$ cat src/rtl/fetch_stage.sv
// fetch_stage: instruction fetch for the RV32E pipeline.
// Owns the PC and keeps at most one word read outstanding to instruction memory. Each
// response becomes a {pc, instr, fault} entry on a ready/valid output port. A one-entry hold
// register catches a response that arrives while the output register is still occupied, so
// backpressure never drops an instruction. Redirects from execute flush the output, the hold
// entry and any in-flight response.
//
// Ports:
//   clock, nreset                   rising-edge clock, asynchronous active-low reset
//   redirect_valid, redirect_pc     PC change request from execute (pc bits [1:0] ignored)
//   mem_req_valid/ready/addr        word read request to instruction memory
//   mem_rsp_valid/data/error        read response (never stalled), error marks an access fault
//   down_valid/ready                output handshake towards decode
//   down_pc, down_instr, down_fault output entry (instr forced to 0 on a fault)
module fetch_stage #(
  parameter logic [31:0] RESET_PC = 32'h0000_0000
) (
  input  logic        clock,
  input  logic        nreset,
  input  logic        redirect_valid,
  input  logic [31:0] redirect_pc,
  output logic        mem_req_valid,
  input  logic        mem_req_ready,
  output logic [31:0] mem_req_addr,
  input  logic        mem_rsp_valid,
  input  logic [31:0] mem_rsp_data,
  input  logic        mem_rsp_error,
  output logic        down_valid,
  input  logic        down_ready,
  output logic [31:0] down_pc,
  output logic [31:0] down_instr,
  output logic        down_fault
);

  localparam logic [2:0] StRequest = 3'd0;
  localparam logic [2:0] StWait    = 3'd1;
  localparam logic [2:0] StHold    = 3'd2;
  localparam logic [2:0] StDrain   = 3'd3;
  localparam logic [2:0] StHalt    = 3'd4;

  logic [2:0]  state_q, state_d;
  logic [31:0] pc_q, pc_d;
  logic [31:0] req_pc_q, req_pc_d;

  logic        out_valid_q, out_valid_d;
  logic [31:0] out_pc_q, out_pc_d;
  logic [31:0] out_instr_q, out_instr_d;
  logic        out_fault_q, out_fault_d;

  logic        hold_valid_q, hold_valid_d;
  logic [31:0] hold_pc_q, hold_pc_d;
  logic [31:0] hold_instr_q, hold_instr_d;
  logic        hold_fault_q, hold_fault_d;

  logic        slot_free;
  logic [31:0] rsp_instr;

  assign slot_free = !out_valid_q || down_ready;
  assign rsp_instr = mem_rsp_error ? 32'h0 : mem_rsp_data;

  always_comb begin
    state_d      = state_q;
    pc_d         = pc_q;
    req_pc_d     = req_pc_q;
    out_valid_d  = out_valid_q;
    out_pc_d     = out_pc_q;
    out_instr_d  = out_instr_q;
    out_fault_d  = out_fault_q;
    hold_valid_d = hold_valid_q;
    hold_pc_d    = hold_pc_q;
    hold_instr_d = hold_instr_q;
    hold_fault_d = hold_fault_q;

    if (out_valid_q && down_ready) begin
      out_valid_d = 1'b0;
    end

    if (redirect_valid) begin
      pc_d         = redirect_pc & ~32'h3;
      out_valid_d  = 1'b0;
      hold_valid_d = 1'b0;
      // A request accepted or still in flight must have its response swallowed in StDrain.
      case (state_q)
        StRequest: state_d = mem_req_ready ? StDrain : StRequest;
        StWait:    state_d = mem_rsp_valid ? StRequest : StDrain;
        StDrain:   state_d = mem_rsp_valid ? StRequest : StDrain;
        default:   state_d = StRequest;
      endcase
    end else begin
      case (state_q)
        StRequest: begin
          if (mem_req_ready) begin
            req_pc_d = pc_q;
            state_d  = StWait;
          end
        end
        StWait: begin
          if (mem_rsp_valid) begin
            pc_d = req_pc_q + 32'd4;
            if (slot_free) begin
              out_valid_d = 1'b1;
              out_pc_d    = req_pc_q;
              out_instr_d = rsp_instr;
              out_fault_d = mem_rsp_error;
              state_d     = mem_rsp_error ? StHalt : StRequest;
            end else begin
              // A held fault still halts, once it has moved to the output in StHold.
              hold_valid_d = 1'b1;
              hold_pc_d    = req_pc_q;
              hold_instr_d = rsp_instr;
              hold_fault_d = mem_rsp_error;
              state_d      = StHold;
            end
          end
        end
        StHold: begin
          if (down_ready && hold_valid_q) begin
            out_valid_d  = 1'b1;
            out_pc_d     = hold_pc_q;
            out_instr_d  = hold_instr_q;
            out_fault_d  = hold_fault_q;
            hold_valid_d = 1'b0;
            state_d      = hold_fault_q ? StHalt : StRequest;
          end
        end
        StDrain: begin
          if (mem_rsp_valid) begin
            state_d = StRequest;
          end
        end
        StHalt: begin
          state_d = StHalt;
        end
        default: state_d = StRequest;
      endcase
    end
  end

  always_ff @(posedge clock or negedge nreset) begin
    if (!nreset) begin
      state_q      <= StRequest;
      pc_q         <= RESET_PC;
      req_pc_q     <= 32'h0;
      out_valid_q  <= 1'b0;
      out_pc_q     <= 32'h0;
      out_instr_q  <= 32'h0;
      out_fault_q  <= 1'b0;
      hold_valid_q <= 1'b0;
      hold_pc_q    <= 32'h0;
      hold_instr_q <= 32'h0;
      hold_fault_q <= 1'b0;
    end else begin
      state_q      <= state_d;
      pc_q         <= pc_d;
      req_pc_q     <= req_pc_d;
      out_valid_q  <= out_valid_d;
      out_pc_q     <= out_pc_d;
      out_instr_q  <= out_instr_d;
      out_fault_q  <= out_fault_d;
      hold_valid_q <= hold_valid_d;
      hold_pc_q    <= hold_pc_d;
      hold_instr_q <= hold_instr_d;
      hold_fault_q <= hold_fault_d;
    end
  end

  // State resets to StRequest, so the request is gated while reset is held.
  assign mem_req_valid = nreset && (state_q == StRequest);
  assign mem_req_addr  = pc_q;

  assign down_valid = out_valid_q;
  assign down_pc    = out_pc_q;
  assign down_instr = out_instr_q;
  assign down_fault = out_fault_q;

endmodule

$ cat config.mk
export PLATFORM = asap7
export DESIGN_NAME = fetch_stage
export DESIGN_NICKNAME = d
export VERILOG_FILES = /design/src/rtl/fetch_stage.sv
export SDC_FILE = /design/constraint.sdc
export NUM_CORES = 1
export LEC_CHECK = 0
export BUFFER_PORTS_ARGS = -buffer_cell BUFx2_ASAP7_75t_R
export CAP_MARGIN = 15
export CORE_MARGIN = 1
export CORE_UTILIZATION = 35
export CORNER = BC
export DETAILED_ROUTE_END_ITERATION = 8
export SETUP_SLACK_MARGIN = 2.0
export SYNTH_ARGS = -nofsm -noshare
export SYNTH_HDL_FRONTEND = slang
export SYNTH_SLANG_ARGS = --single-unit
$ cat constraint.sdc
# times in ps, capacitances in fF
create_clock -name clock -period 581 [get_ports clock]
set_input_delay 116.2 -clock clock [delete_from_list [all_inputs] [get_ports clock]]
set_output_delay 116.2 -clock clock [all_outputs]
set_load 10 [all_outputs]
==> results of run 1 <==
path summary, 6_finish.rpt:
check                                            startpoint  slack, ps  cells past startpoint                           to
worst max-delay path                 state_q[0]$_DFFE_PN0P_        200                      6       down_pc[8]$_DFFE_PN0P_
worst min-delay path            hold_instr_q[9]$_DFFE_PN0P_         37                      1  hold_instr_q[9]$_DFFE_PN0P_
worst max register to register       state_q[0]$_DFFE_PN0P_        200                      6       down_pc[8]$_DFFE_PN0P_
worst min register to register  hold_instr_q[9]$_DFFE_PN0P_         37                      1  hold_instr_q[9]$_DFFE_PN0P_
max in group asynchronous                            nreset        364                      2      req_pc_q[8]$_DFFE_PN0P_
min in group asynchronous                            nreset         59                      1   down_instr[20]$_DFFE_PN0P_
sequential cells by signal, indices dropped and copies added, names as in the netlist:
register      flops
down_pc          32
hold_fault_q      1
hold_pc_q        32
hold_instr_q     32
down_fault        1
state_q           3
mem_req_addr     32
req_pc_q         32
down_instr       32
hold_valid_q      1
down_valid        1
cell usage after synthesis:
master and count:
TIEHIx1 1, AO221x1 11, XNOR2x2 3, BUFx6f 5, INVx1 174, BUFx2 80, AND5x2 1, OR3x2 1
XOR2x2 4, AO22x1 11, OA211x2 72, DFFASRHQNx1 199, OR2x2 6, OA21x2 71, OR3x1 78, AND4x1 3
BUFx3 8, AO222x2 5, AOI221x1 1, NAND2x1 108, BUFx4f 1, AOI22x1 1, AOI21x1 38, OR4x1 19
OR5x1 4, NOR2x1 9, AND3x1 13, AO21x1 51, AND2x2 8, OAI22x1 3, AND5x1 2, OAI21x1 40
AOI211x1 3
power by group through the flow:
stage | registers (mW) | clock network, mW | logic (mW)
finish | 0.965 | 0.388 | 1.25
global route | 0.978 | 0.410 | 1.30
CTS | 0.964 | 0.394 | 1.25
detailed placement | 0.976 | 0 | 1.25
global placement | 0.974 | 0 | 1.24
floorplan | 0.864 | 0 | 1.17
through the flow:
step / worst slack (ps) / utilization (%)
floorplan: 293 / -
global placement: 182 / 39.7
detailed placement: 183 / 39.7
CTS: 204 / 40.9
global route: 185 / 40.9
finish: 200 / 40.9
area by class of cell:
| cell class | instances | share of cell area, % |
|---|---|---|
| clock buffer | 21 | 2.21 |
| clock inverter | 10 | 0.625 |
| inverter | 174 | 4.41 |
| multi-input combinational | 566 | 33.8 |
| sequential | 199 | 43.7 |
| tap | 152 | 2.57 |
| tie | 199 | 5.04 |
| timing repair buffer | 176 | 7.60 |
per-layer routing:
layer / track usage, % / vias up
M1: - / 3835
M2: 20.5 / 6040
M3: 14.8 / 556
M4: 2.27 / 98
M5: 2.05 / 0
M6: 0 / 0
M7: 0 / -
cells by family after synthesis:
group	Yosys count	share of synthesized area, %
compound gates	307	23.1
xor+xnor	7	0.755
buf+inv	268	10.1
flops	199	50.7
other cells	1	0.0294
simple gates	252	15.3
==> results.ini, run 1 <==
[power_and_ir_drop]
leakage_nw=84.3
p_int_mw=1.42
power_mw=2.60
p_seq_share_pct=37.1
p_sw_share_pct=45.5
power_density_nw_per_um2=15100
p_comb_share_pct=48.0
pwr-share-clk_pct=14.9
vdd_ir_drop_max_mv=5.33
p_switching_mw=1.18

[setup_path]
path_cells=INVx1, OR3x2, AOI211x1, BUFx3, OA211x2, AO21x1
cp.buffers_inverters=2
max_stage_delay_ps=106
cp.required_ps=640
critical-path-slowest-cell=AOI211x1
crit_arrival_ps=439
path_delay_family=compound AO/OA/AOI/OAI gates
critPathCaptureType=register
crit_fanout=34
critical_path_class=register to register
cp-start-kind=register

[finish]
final_cell_mix=199 x DFFASRHQNx1, 199 x TIEHIx1, 174 x INVx1, 169 x BUFx2, 108 x NAND2x1
drive_above_1_share_pct=28.3
nets=1404
postLayoutCellArea_sq_um=173
multi_input_area_sq_um=58.4
n_fill_cell=2171
area_growth_pct=16.0
seqCellArea_sq_um=75.4
fin_cells=1497
antennaDiodeCount=0

[route]
routed_via_density=7.03
ant_nets=0
routedLengthm2_um=1480
drt_drc_violations_left=0
route.m3.wl_um=1570
wl_m4_um=275
wl_per_cell_um=2.28
vias=10529
maxUsedRoutingLayer=M5
wirelength_um=3410
first_pass_iters=4
drt_iter0_drc=315

[timing]
setup_viol=0
tns_ps=0
fin_crit_ps=381
finalHoldViolCount=0
fmax_mhz=2630
slew_violations=0
tightest_slew_ps=243
clock_skew_ps=4.87
slew_headroom_pct=24.0
worst_hold_slack_ps=37.4
rsz0062_at_grt=no
finalCritPeriodShare_pct=65.5

[min_path]
hp-class=register to register

[floorplan]
core_sq_um=422
start_util_pct=35.2
dieArea_sq_um=512
fp.dieW_um=22.6
die_h_um=22.6
io_pins=170
rows=76

[run_status]
status=complete, no violations

[grt]
track_usage_pct=8.03
grt_pass1_vias=9253
grt_pass1_wl_um=5160
overflow=0
grt_max_degree=86

[cts]
cts-root-buf=BUFx4
cts_buffers=17
postCtsSetupBuffers=0
path_clk_slew_ps=16
cts_resized=0
cts_tree=built
clk_latency_ps=66
cts_hold_buffers=0
cts.sinks=199
cts_max_level=4
cts_max_path_buffers=2

[place]
port_buffers=167
gp_congestion=0.528
dp_cells=1466
placed_cell_area_sq_um=168
hpwlAfterDp_um=2330

[synthesis]
seq_area_frac_synth_pct=50.7
syn_area_per_cell_sq_um=0.144
syn-cell-area_sq_um=149
synth_top_area_share_pct=50.7
syn_inst=1034
synth-seq-cells=199
synth_cell_types=33
synth_top_area_cell=DFFASRHQNx1
yosys-top-cells-area=DFFASRHQNx1 51%, NAND2x1 6.3%, OA211x2 5.6%
yosys_warnings=1

[run]
cap_violations=0

Note: power is estimated with default switching activity, not from simulation.
==> inputs of run 2 (changes only) <==
- clock period: 581 -> 325 ps (I/O delays scaled with it)
==> run 2 against run 1 <==
  * Largest cell class unchanged
  * Combinational power grew 79%
  * Maximum frequency is 39% higher
  * Largest power group unchanged
  * Hold slack worse by 26 ps
  * Sequential power up 77%
  * Critical path type unchanged
  * Highest routed layer unchanged
  * Total power up 80%
==> results.ini, run 2 (synthesis results as in run 1) <==
[place]
gp_congestion=0.544  ; was 0.528
port_buffers=167  ; unchanged
hpwlAfterDp_um=2390  ; was 2330 um

[run]
cap_violations=0  ; unchanged

[cts]
cts_max_path_buffers=2  ; unchanged
cts_buffers=17  ; unchanged
clk_latency_ps=68  ; was 66 ps
cts-root-buf=BUFx4  ; unchanged
postCtsSetupBuffers=0  ; unchanged
path_clk_slew_ps=15  ; was 16 ps
cts_tree=built  ; unchanged
cts_hold_buffers=0  ; unchanged
cts.sinks=199  ; unchanged
cts_resized=0  ; unchanged
cts_max_level=4  ; unchanged

[timing]
fin_crit_ps=274  ; was 381 ps
tightest_slew_ps=238  ; was 243 ps
clock_skew_ps=7.10  ; was 4.87 ps
tns_ps=0  ; unchanged
finalCritPeriodShare_pct=84.2  ; was 65.5%
finalHoldViolCount=0  ; unchanged
fmax_mhz=3650  ; was 2630 MHz
setup_viol=0  ; unchanged
rsz0062_at_grt=no  ; unchanged
slew_violations=0  ; unchanged
slew_headroom_pct=25.5  ; was 24.0%

[setup_path]
cp-startpoint=state_q[0]$_DFFE_PN0P_  ; unchanged
crit_fanout=55  ; was 34
endpoint=down_pc[11]$_DFFE_PN0P_  ; was down_pc[8]$_DFFE_PN0P_
critical-path-slowest-cell=DFFASRHQNx1  ; was AOI211x1
r2r_cells=6  ; unchanged
reg2reg_from=state_q[0]$_DFFE_PN0P_  ; unchanged
crit_arrival_ps=322  ; was 439 ps
rr_endpoint=down_pc[11]$_DFFE_PN0P_  ; was down_pc[8]$_DFFE_PN0P_
path_cells=INVx1, OR3x2, BUFx3, NAND2x1, OA211x2, AO21x1  ; was INVx1, OR3x2, AOI211x1, BUFx3, OA211x2, AO21x1
r2r_slack_ps=51  ; was 200 ps
path_delay_family=flip-flops  ; was compound AO/OA/AOI/OAI gates
cp.depth=6  ; unchanged
cp.required_ps=374  ; was 640 ps
cp-start-kind=register  ; unchanged
critPathCaptureType=register  ; unchanged
cp.buffers_inverters=2  ; unchanged
max_stage_delay_ps=67  ; was 106 ps
critical_path_class=register to register  ; unchanged

[finish]
multi_input_area_sq_um=58.4  ; unchanged
final_cell_mix=199 x DFFASRHQNx1, 199 x TIEHIx1, 174 x INVx1, 170 x BUFx2, 108 x NAND2x1  ; was 199 x DFFASRHQNx1, 199 x TIEHIx1, 174 x INVx1, 169 x BUFx2, 108 x NAND2x1
seqCellArea_sq_um=75.4  ; unchanged
n_fill_cell=2121  ; was 2171
nets=1419  ; was 1404
area_growth_pct=17.1  ; was 16.0%
final_core_util_pct=41.3  ; was 40.9%
drive_above_1_share_pct=29.2  ; was 28.3%
antennaDiodeCount=0  ; unchanged

[grt]
grt_pass1_wl_um=5210  ; was 5160 um
grt_pass1_vias=9294  ; was 9253
track_usage_pct=8.09  ; was 8.03%
grt_max_degree=93  ; was 86
overflow=0  ; unchanged

[route]
first_pass_iters=4  ; unchanged
wl_per_cell_um=2.24  ; was 2.28 um
drt_iter0_drc=255  ; was 315
vias=10506  ; was 10529
wirelength_um=3390  ; was 3410 um
drt_drc_violations_left=0  ; unchanged
ant_nets=0  ; unchanged
routed_via_density=6.94  ; was 7.03

[floorplan]
die_h_um=22.6  ; unchanged
dieArea_sq_um=512  ; unchanged
fp.dieW_um=22.6  ; unchanged
io_pins=170  ; unchanged
rows=76  ; unchanged
core_sq_um=422  ; unchanged
start_util_pct=35.2  ; unchanged

[power_and_ir_drop]
leakage_nw=86.3  ; was 84.3 nW
power_density_nw_per_um2=26800  ; was 15100 nW/um^2
vdd_ir_drop_max_mv=8.28  ; was 5.33 mV

[min_path]
hp-class=input pin to register  ; was register to register

[run_status]
status=complete, no violations  ; unchanged

[run 2: cell count changes in the layout (fill, tap and decap cells not counted), moves of 2 or more]
cell,previous run,this run
BUFx3,7,16
BUFx6f,2,7
BUFx8,0,2
INVx3,4,2
[run 2: worst min-delay path by stage]
stage	from	end	slack, ps	depth (start not counted)
after floorplan	hold_instr_q[30]$_DFFE_PN0P_	hold_instr_q[30]$_DFFE_PN0P_	36	1
after global placement	hold_instr_q[27]$_DFFE_PN0P_	hold_instr_q[27]$_DFFE_PN0P_	37	1
after detailed placement	hold_instr_q[7]$_DFFE_PN0P_	hold_instr_q[7]$_DFFE_PN0P_	37	1
after CTS	nreset	hold_instr_q[13]$_DFFE_PN0P_	0.7	1
after global routing	redirect_pc[25]	mem_req_addr[25]$_DFFE_PN0P_	8	3
final	redirect_pc[25]	mem_req_addr[25]$_DFFE_PN0P_	12	3
[run 2: cell type report]
| cell class | instances | share of cell area, % |
|---|---|---|
| clock buffer | 23 | 2.39 |
| clock inverter | 9 | 0.460 |
| inverter | 174 | 4.37 |
| multi-input combinational | 566 | 33.5 |
| sequential | 199 | 43.3 |
| tap | 152 | 2.54 |
| tie | 199 | 5.00 |
| timing repair buffer | 191 | 8.44 |
[run 2: worst register-to-register path, stage delays in order (launching register included)]
cell	delay, ps
DFFASRHQNx1	67
INVx1	27
OR3x2	36
BUFx3	41
NAND2x1	53
OA211x2	21
AO21x1	12
[run 2: metal layers]
| metal | global-route usage, % | wire [um] | part of all wire (%) |
|---|---|---|---|
| M4 | 2.35 | 302 | 8.9 |
| M6 | 0 | 0 | 0 |
| M5 | 2.07 | 97 | 2.9 |
| M2 | 20.6 | 1440 | 42 |
| M3 | 14.9 | 1550 | 46 |
| M7 | 0 | 0 | 0 |
[run 2: power by group]
group          total [mW]  leakage, nW  switching [mW]  internal (mW)
clock               0.720         4.47           0.351          0.369
sequential           1.71         23.4           0.348           1.36
combinational        2.24         58.4            1.41          0.831
total                4.67         86.3            2.11           2.56
[run 2: through the flow]
stage / cell area (sq um) / cells / power, mW / hold WS (ps) / setup slack, ps
2_1_floorplan: 157 / 1232 / 3.64 / 36.1 / 87.7
3_3_place_gp: 169 / 1480 / 3.97 / 36.9 / 69.5
3_5_place_dp: 169 / 1480 / 3.99 / 37.3 / 68.8
4_1_cts: 174 / 1512 / 4.70 / 0.730 / 50.0
5_1_grt: 174 / 1513 / 4.83 / 7.64 / 44.4
6_report: 174 / 1513 / 4.67 / 11.8 / 51.3
==> inputs of run 3 (changes only) <==
- ABC_AREA: unset -> 1
- clock period: 325 -> 270 ps (I/O delays scaled with it)
==> run 3 against run 2 <==
  * Design area up 12%
  * Cell count up 13%
  * Clock skew down 0.87 ps
  * Die area up 8.9%
  * Sequential power up 8%
  * Largest power group unchanged
==> results.ini, run 3 <==
[run_status]
status=complete, no violations  ; unchanged

[route]
drt_drc_violations_left=0  ; unchanged
ant_nets=0  ; unchanged
wl_per_cell_um=2.10  ; was 2.24 um
vias=11121  ; was 10506
routed_via_density=6.48  ; was 6.94
drt_iter0_drc=202  ; was 255
first_pass_iters=4  ; unchanged
wirelength_um=3610  ; was 3390 um

[grt]
grt_util_m2_pct=19.2  ; was 20.6%
m3_usage_pct=15.3  ; was 14.9%
m4_usage_pct=3.05  ; was 2.35%
grt_max_degree=77  ; was 93
gr-max-usage-layer=M2  ; unchanged
overflow=0  ; unchanged
track_usage_pct=8.01  ; was 8.09%
grt_pass1_vias=10029  ; was 9294
grt_pass1_wl_um=5580  ; was 5210 um

[synthesis]
synth_top_flop_cell=DFFASRHQNx1  ; unchanged
yosysMostFrequentCell=DFFASRHQNx1  ; unchanged
yosys_warnings=1  ; unchanged
synth_cell_types=31  ; was 33
synthArstFlopShare_pct=100  ; unchanged
yosys-top-cells-area=DFFASRHQNx1 46%, OAI21x1 12%, NOR2x1 9.8%  ; was DFFASRHQNx1 51%, NAND2x1 6.3%, OA211x2 5.6%
synth_top_area_share_pct=46.2  ; was 50.7%
synth-seq-cells=199  ; unchanged
syn-cell-area_sq_um=163  ; was 149 sq um
netlist_top_cells_count=199 x DFFASRHQNx1, 183 x NOR2x1, 180 x INVx1  ; was 199 x DFFASRHQNx1, 174 x INVx1, 108 x NAND2x1
seq_area_frac_synth_pct=46.2  ; was 50.7%
syn_area_per_cell_sq_um=0.137  ; was 0.144 sq um
synth_top_area_cell=DFFASRHQNx1  ; unchanged
syn_inst=1192  ; was 1034

[timing]
fin_crit_ps=250  ; was 274 ps
slew_headroom_pct=34.3  ; was 25.5%
fmax_mhz=4000  ; was 3650 MHz
setup_viol=0  ; unchanged
finalHoldViolCount=0  ; unchanged
fin_ws_ps=20.3  ; was 51.3 ps
tns_ps=0  ; unchanged
clock_skew_ps=6.23  ; was 7.10 ps
tightest_slew_ps=210  ; was 238 ps
slew_violations=0  ; unchanged
rsz0062_at_grt=no  ; unchanged
finalCritPeriodShare_pct=92.5  ; was 84.2%

[place]
hpwlAfterDp_um=2620  ; was 2390 um
gp_congestion=0.564  ; was 0.544
port_buffers=167  ; unchanged
place_ws_ps=32.6  ; was 68.8 ps

[setup_path]
path_cells=INVx1, OR3x2, BUFx6f, AO21x1, OAI21x1  ; was INVx1, OR3x2, BUFx3, NAND2x1, OA211x2, AO21x1
r2r_cells=5  ; was 6
cp.required_ps=315  ; was 374 ps
r2r_slack_ps=20  ; was 51 ps
max_stage_delay_ps=52  ; was 67 ps
critical_path_class=register to register  ; unchanged
path_delay_family=compound AO/OA/AOI/OAI gates  ; was flip-flops
cp.depth=5  ; was 6
critPathCaptureType=register  ; unchanged
crit_arrival_ps=295  ; was 322 ps
cp.buffers_inverters=2  ; unchanged
crit_fanout=67  ; was 55
cp-start-kind=register  ; unchanged
critical-path-slowest-cell=DFFASRHQNx1  ; unchanged

[finish]
final_cell_mix=199 x DFFASRHQNx1, 199 x TIEHIx1, 183 x NOR2x1, 180 x BUFx2, 179 x INVx1  ; was 199 x DFFASRHQNx1, 199 x TIEHIx1, 174 x INVx1, 170 x BUFx2, 108 x NAND2x1
area_growth_pct=19.1  ; was 17.1%
seqCellArea_sq_um=75.4  ; unchanged
drive_above_1_share_pct=20.6  ; was 29.2%
nets=1616  ; was 1419
n_fill_cell=2280  ; was 2121
antennaDiodeCount=0  ; unchanged
multi_input_area_sq_um=73.6  ; was 58.4 sq um

[power_and_ir_drop]
p_switching_mw=3.01  ; was 2.11 mW
leakage_nw=89.6  ; was 86.3 nW
p_sw_share_pct=47.5  ; was 45.2%
pwr-share-clk_pct=18.1  ; was 15.4%
p_int_mw=3.33  ; was 2.56 mW
power_density_nw_per_um2=32600  ; was 26800 nW/um^2
vdd_ir_drop_max_mv=11.4  ; was 8.28 mV
p_comb_share_pct=52.8  ; was 48.0%
p_seq_share_pct=29.1  ; was 36.6%

[floorplan]
io_pins=170  ; unchanged
dieArea_sq_um=557  ; was 512 sq um
core_sq_um=460  ; was 422 sq um
die_h_um=23.6  ; was 22.6 um
fp.dieW_um=23.6  ; was 22.6 um
rows=79  ; was 76
start_util_pct=35.5  ; was 35.2%

[cts]
cts_max_path_buffers=2  ; unchanged
cts_hold_buffers=10  ; was 0
cts_max_level=4  ; unchanged
clk_latency_ps=63  ; was 68 ps
cts_buffers=17  ; unchanged
cts-root-buf=BUFx8  ; was BUFx4
path_clk_slew_ps=13  ; was 15 ps
cts_tree=built  ; unchanged
postCtsSetupBuffers=0  ; unchanged
cts.sinks=199  ; unchanged
cts_resized=0  ; unchanged

[run]
cap_violations=0  ; unchanged

[min_path]
hp-class=input pin to register  ; unchanged
hold_depth=3  ; unchanged

run 3: cell count changes in the layout (fill, tap and decap cells not counted), sizes merged, moves of 10 or more:
| cell | previous run | this run |
|---|---|---|
| NOR2 | 9 | 187 |
| OAI21 | 40 | 175 |
| AO21 | 51 | 139 |
| OR3 | 79 | 1 |
| OA211 | 72 | 0 |
| OA21 | 71 | 36 |
| AOI21 | 38 | 11 |
| AOI22 | 1 | 23 |
| BUF | 214 | 235 |
| OR4 | 19 | 0 |
| AO221 | 11 | 0 |
| NAND2 | 108 | 118 |
run 3: layout make-up:
| type | instances | share of cell area [%] |
|---|---|---|
| Clock inverter | 11 | 0.652 |
| Inverter | 182 | 4.11 |
| Tie cell | 199 | 4.47 |
| Tap cell | 158 | 2.37 |
| Multi-Input combinational cell | 732 | 37.8 |
| Timing Repair Buffer | 214 | 8.71 |
| Sequential cell | 199 | 38.8 |
| Clock buffer | 21 | 3.07 |
run 3: per-layer routing:
metal / wire length [um] / part of all wire, %
M4: 302 / 8.4
M6: 0 / 0
M7: 0 / 0
M2: 1480 / 41
M5: 98 / 2.7
M3: 1730 / 48
run 3: cell families (layout without fill, tap and decap cells):
group	count (synthesis)	count (layout)	share of synthesized area, %
AO/OA/AOI/OAI	390	390	25.6
flip-flops	199	199	46.2
other	1	199	0.0268
buffers and inverters	260	428	8.91
XOR/XNOR	10	10	0.982
AND/OR/NAND/NOR	332	332	18.3
run 3: worst reg2reg max path, stage delays in order (launching register included):
cell,delay [ps]
DFFASRHQNx1,52
INVx1,13
OR3x2,30
BUFx6f,23
AO21x1,108
OAI21x1,10
run 3: through the flow:
stage                     hold slack (ps)  instance area, sq um  utilization [%]  cells  power (mW)
after floorplan                      36.9                   172                -   1390        4.72
after global placement               38.0                   186             40.6   1671        5.20
after detailed placement             38.5                   186             40.6   1671        5.21
after CTS                           0.441                   194             42.3   1713        6.37
after global routing                0.991                   195             42.3   1716        6.57
final                                3.91                   195             42.3   1716        6.34
run 3: path summary, 6_finish.rpt:
kind / from / end
min reg2reg: mem_req_addr[2]$_DFFE_PN0P_ / mem_req_addr[2]$_DFFE_PN0P_
min: redirect_pc[15] / mem_req_addr[15]$_DFFE_PN0P_
max reg2reg: state_q[2]$_DFFE_PN0P_ / down_instr[4]$_DFFE_PN0P_
min in group asynchronous: nreset / down_instr[10]$_DFFE_PN0P_
max: state_q[2]$_DFFE_PN0P_ / down_instr[4]$_DFFE_PN0P_
max in group asynchronous: nreset / req_pc_q[3]$_DFFE_PN0P_
run 3: power groups by stage:
stage	registers, mW	logic [mW]	clock network, mW
after floorplan	1.79	2.92	0
after global placement	1.87	3.32	0
after detailed placement	1.87	3.34	0
after CTS	1.85	3.35	1.17
after global routing	1.87	3.49	1.21
final	1.85	3.35	1.15
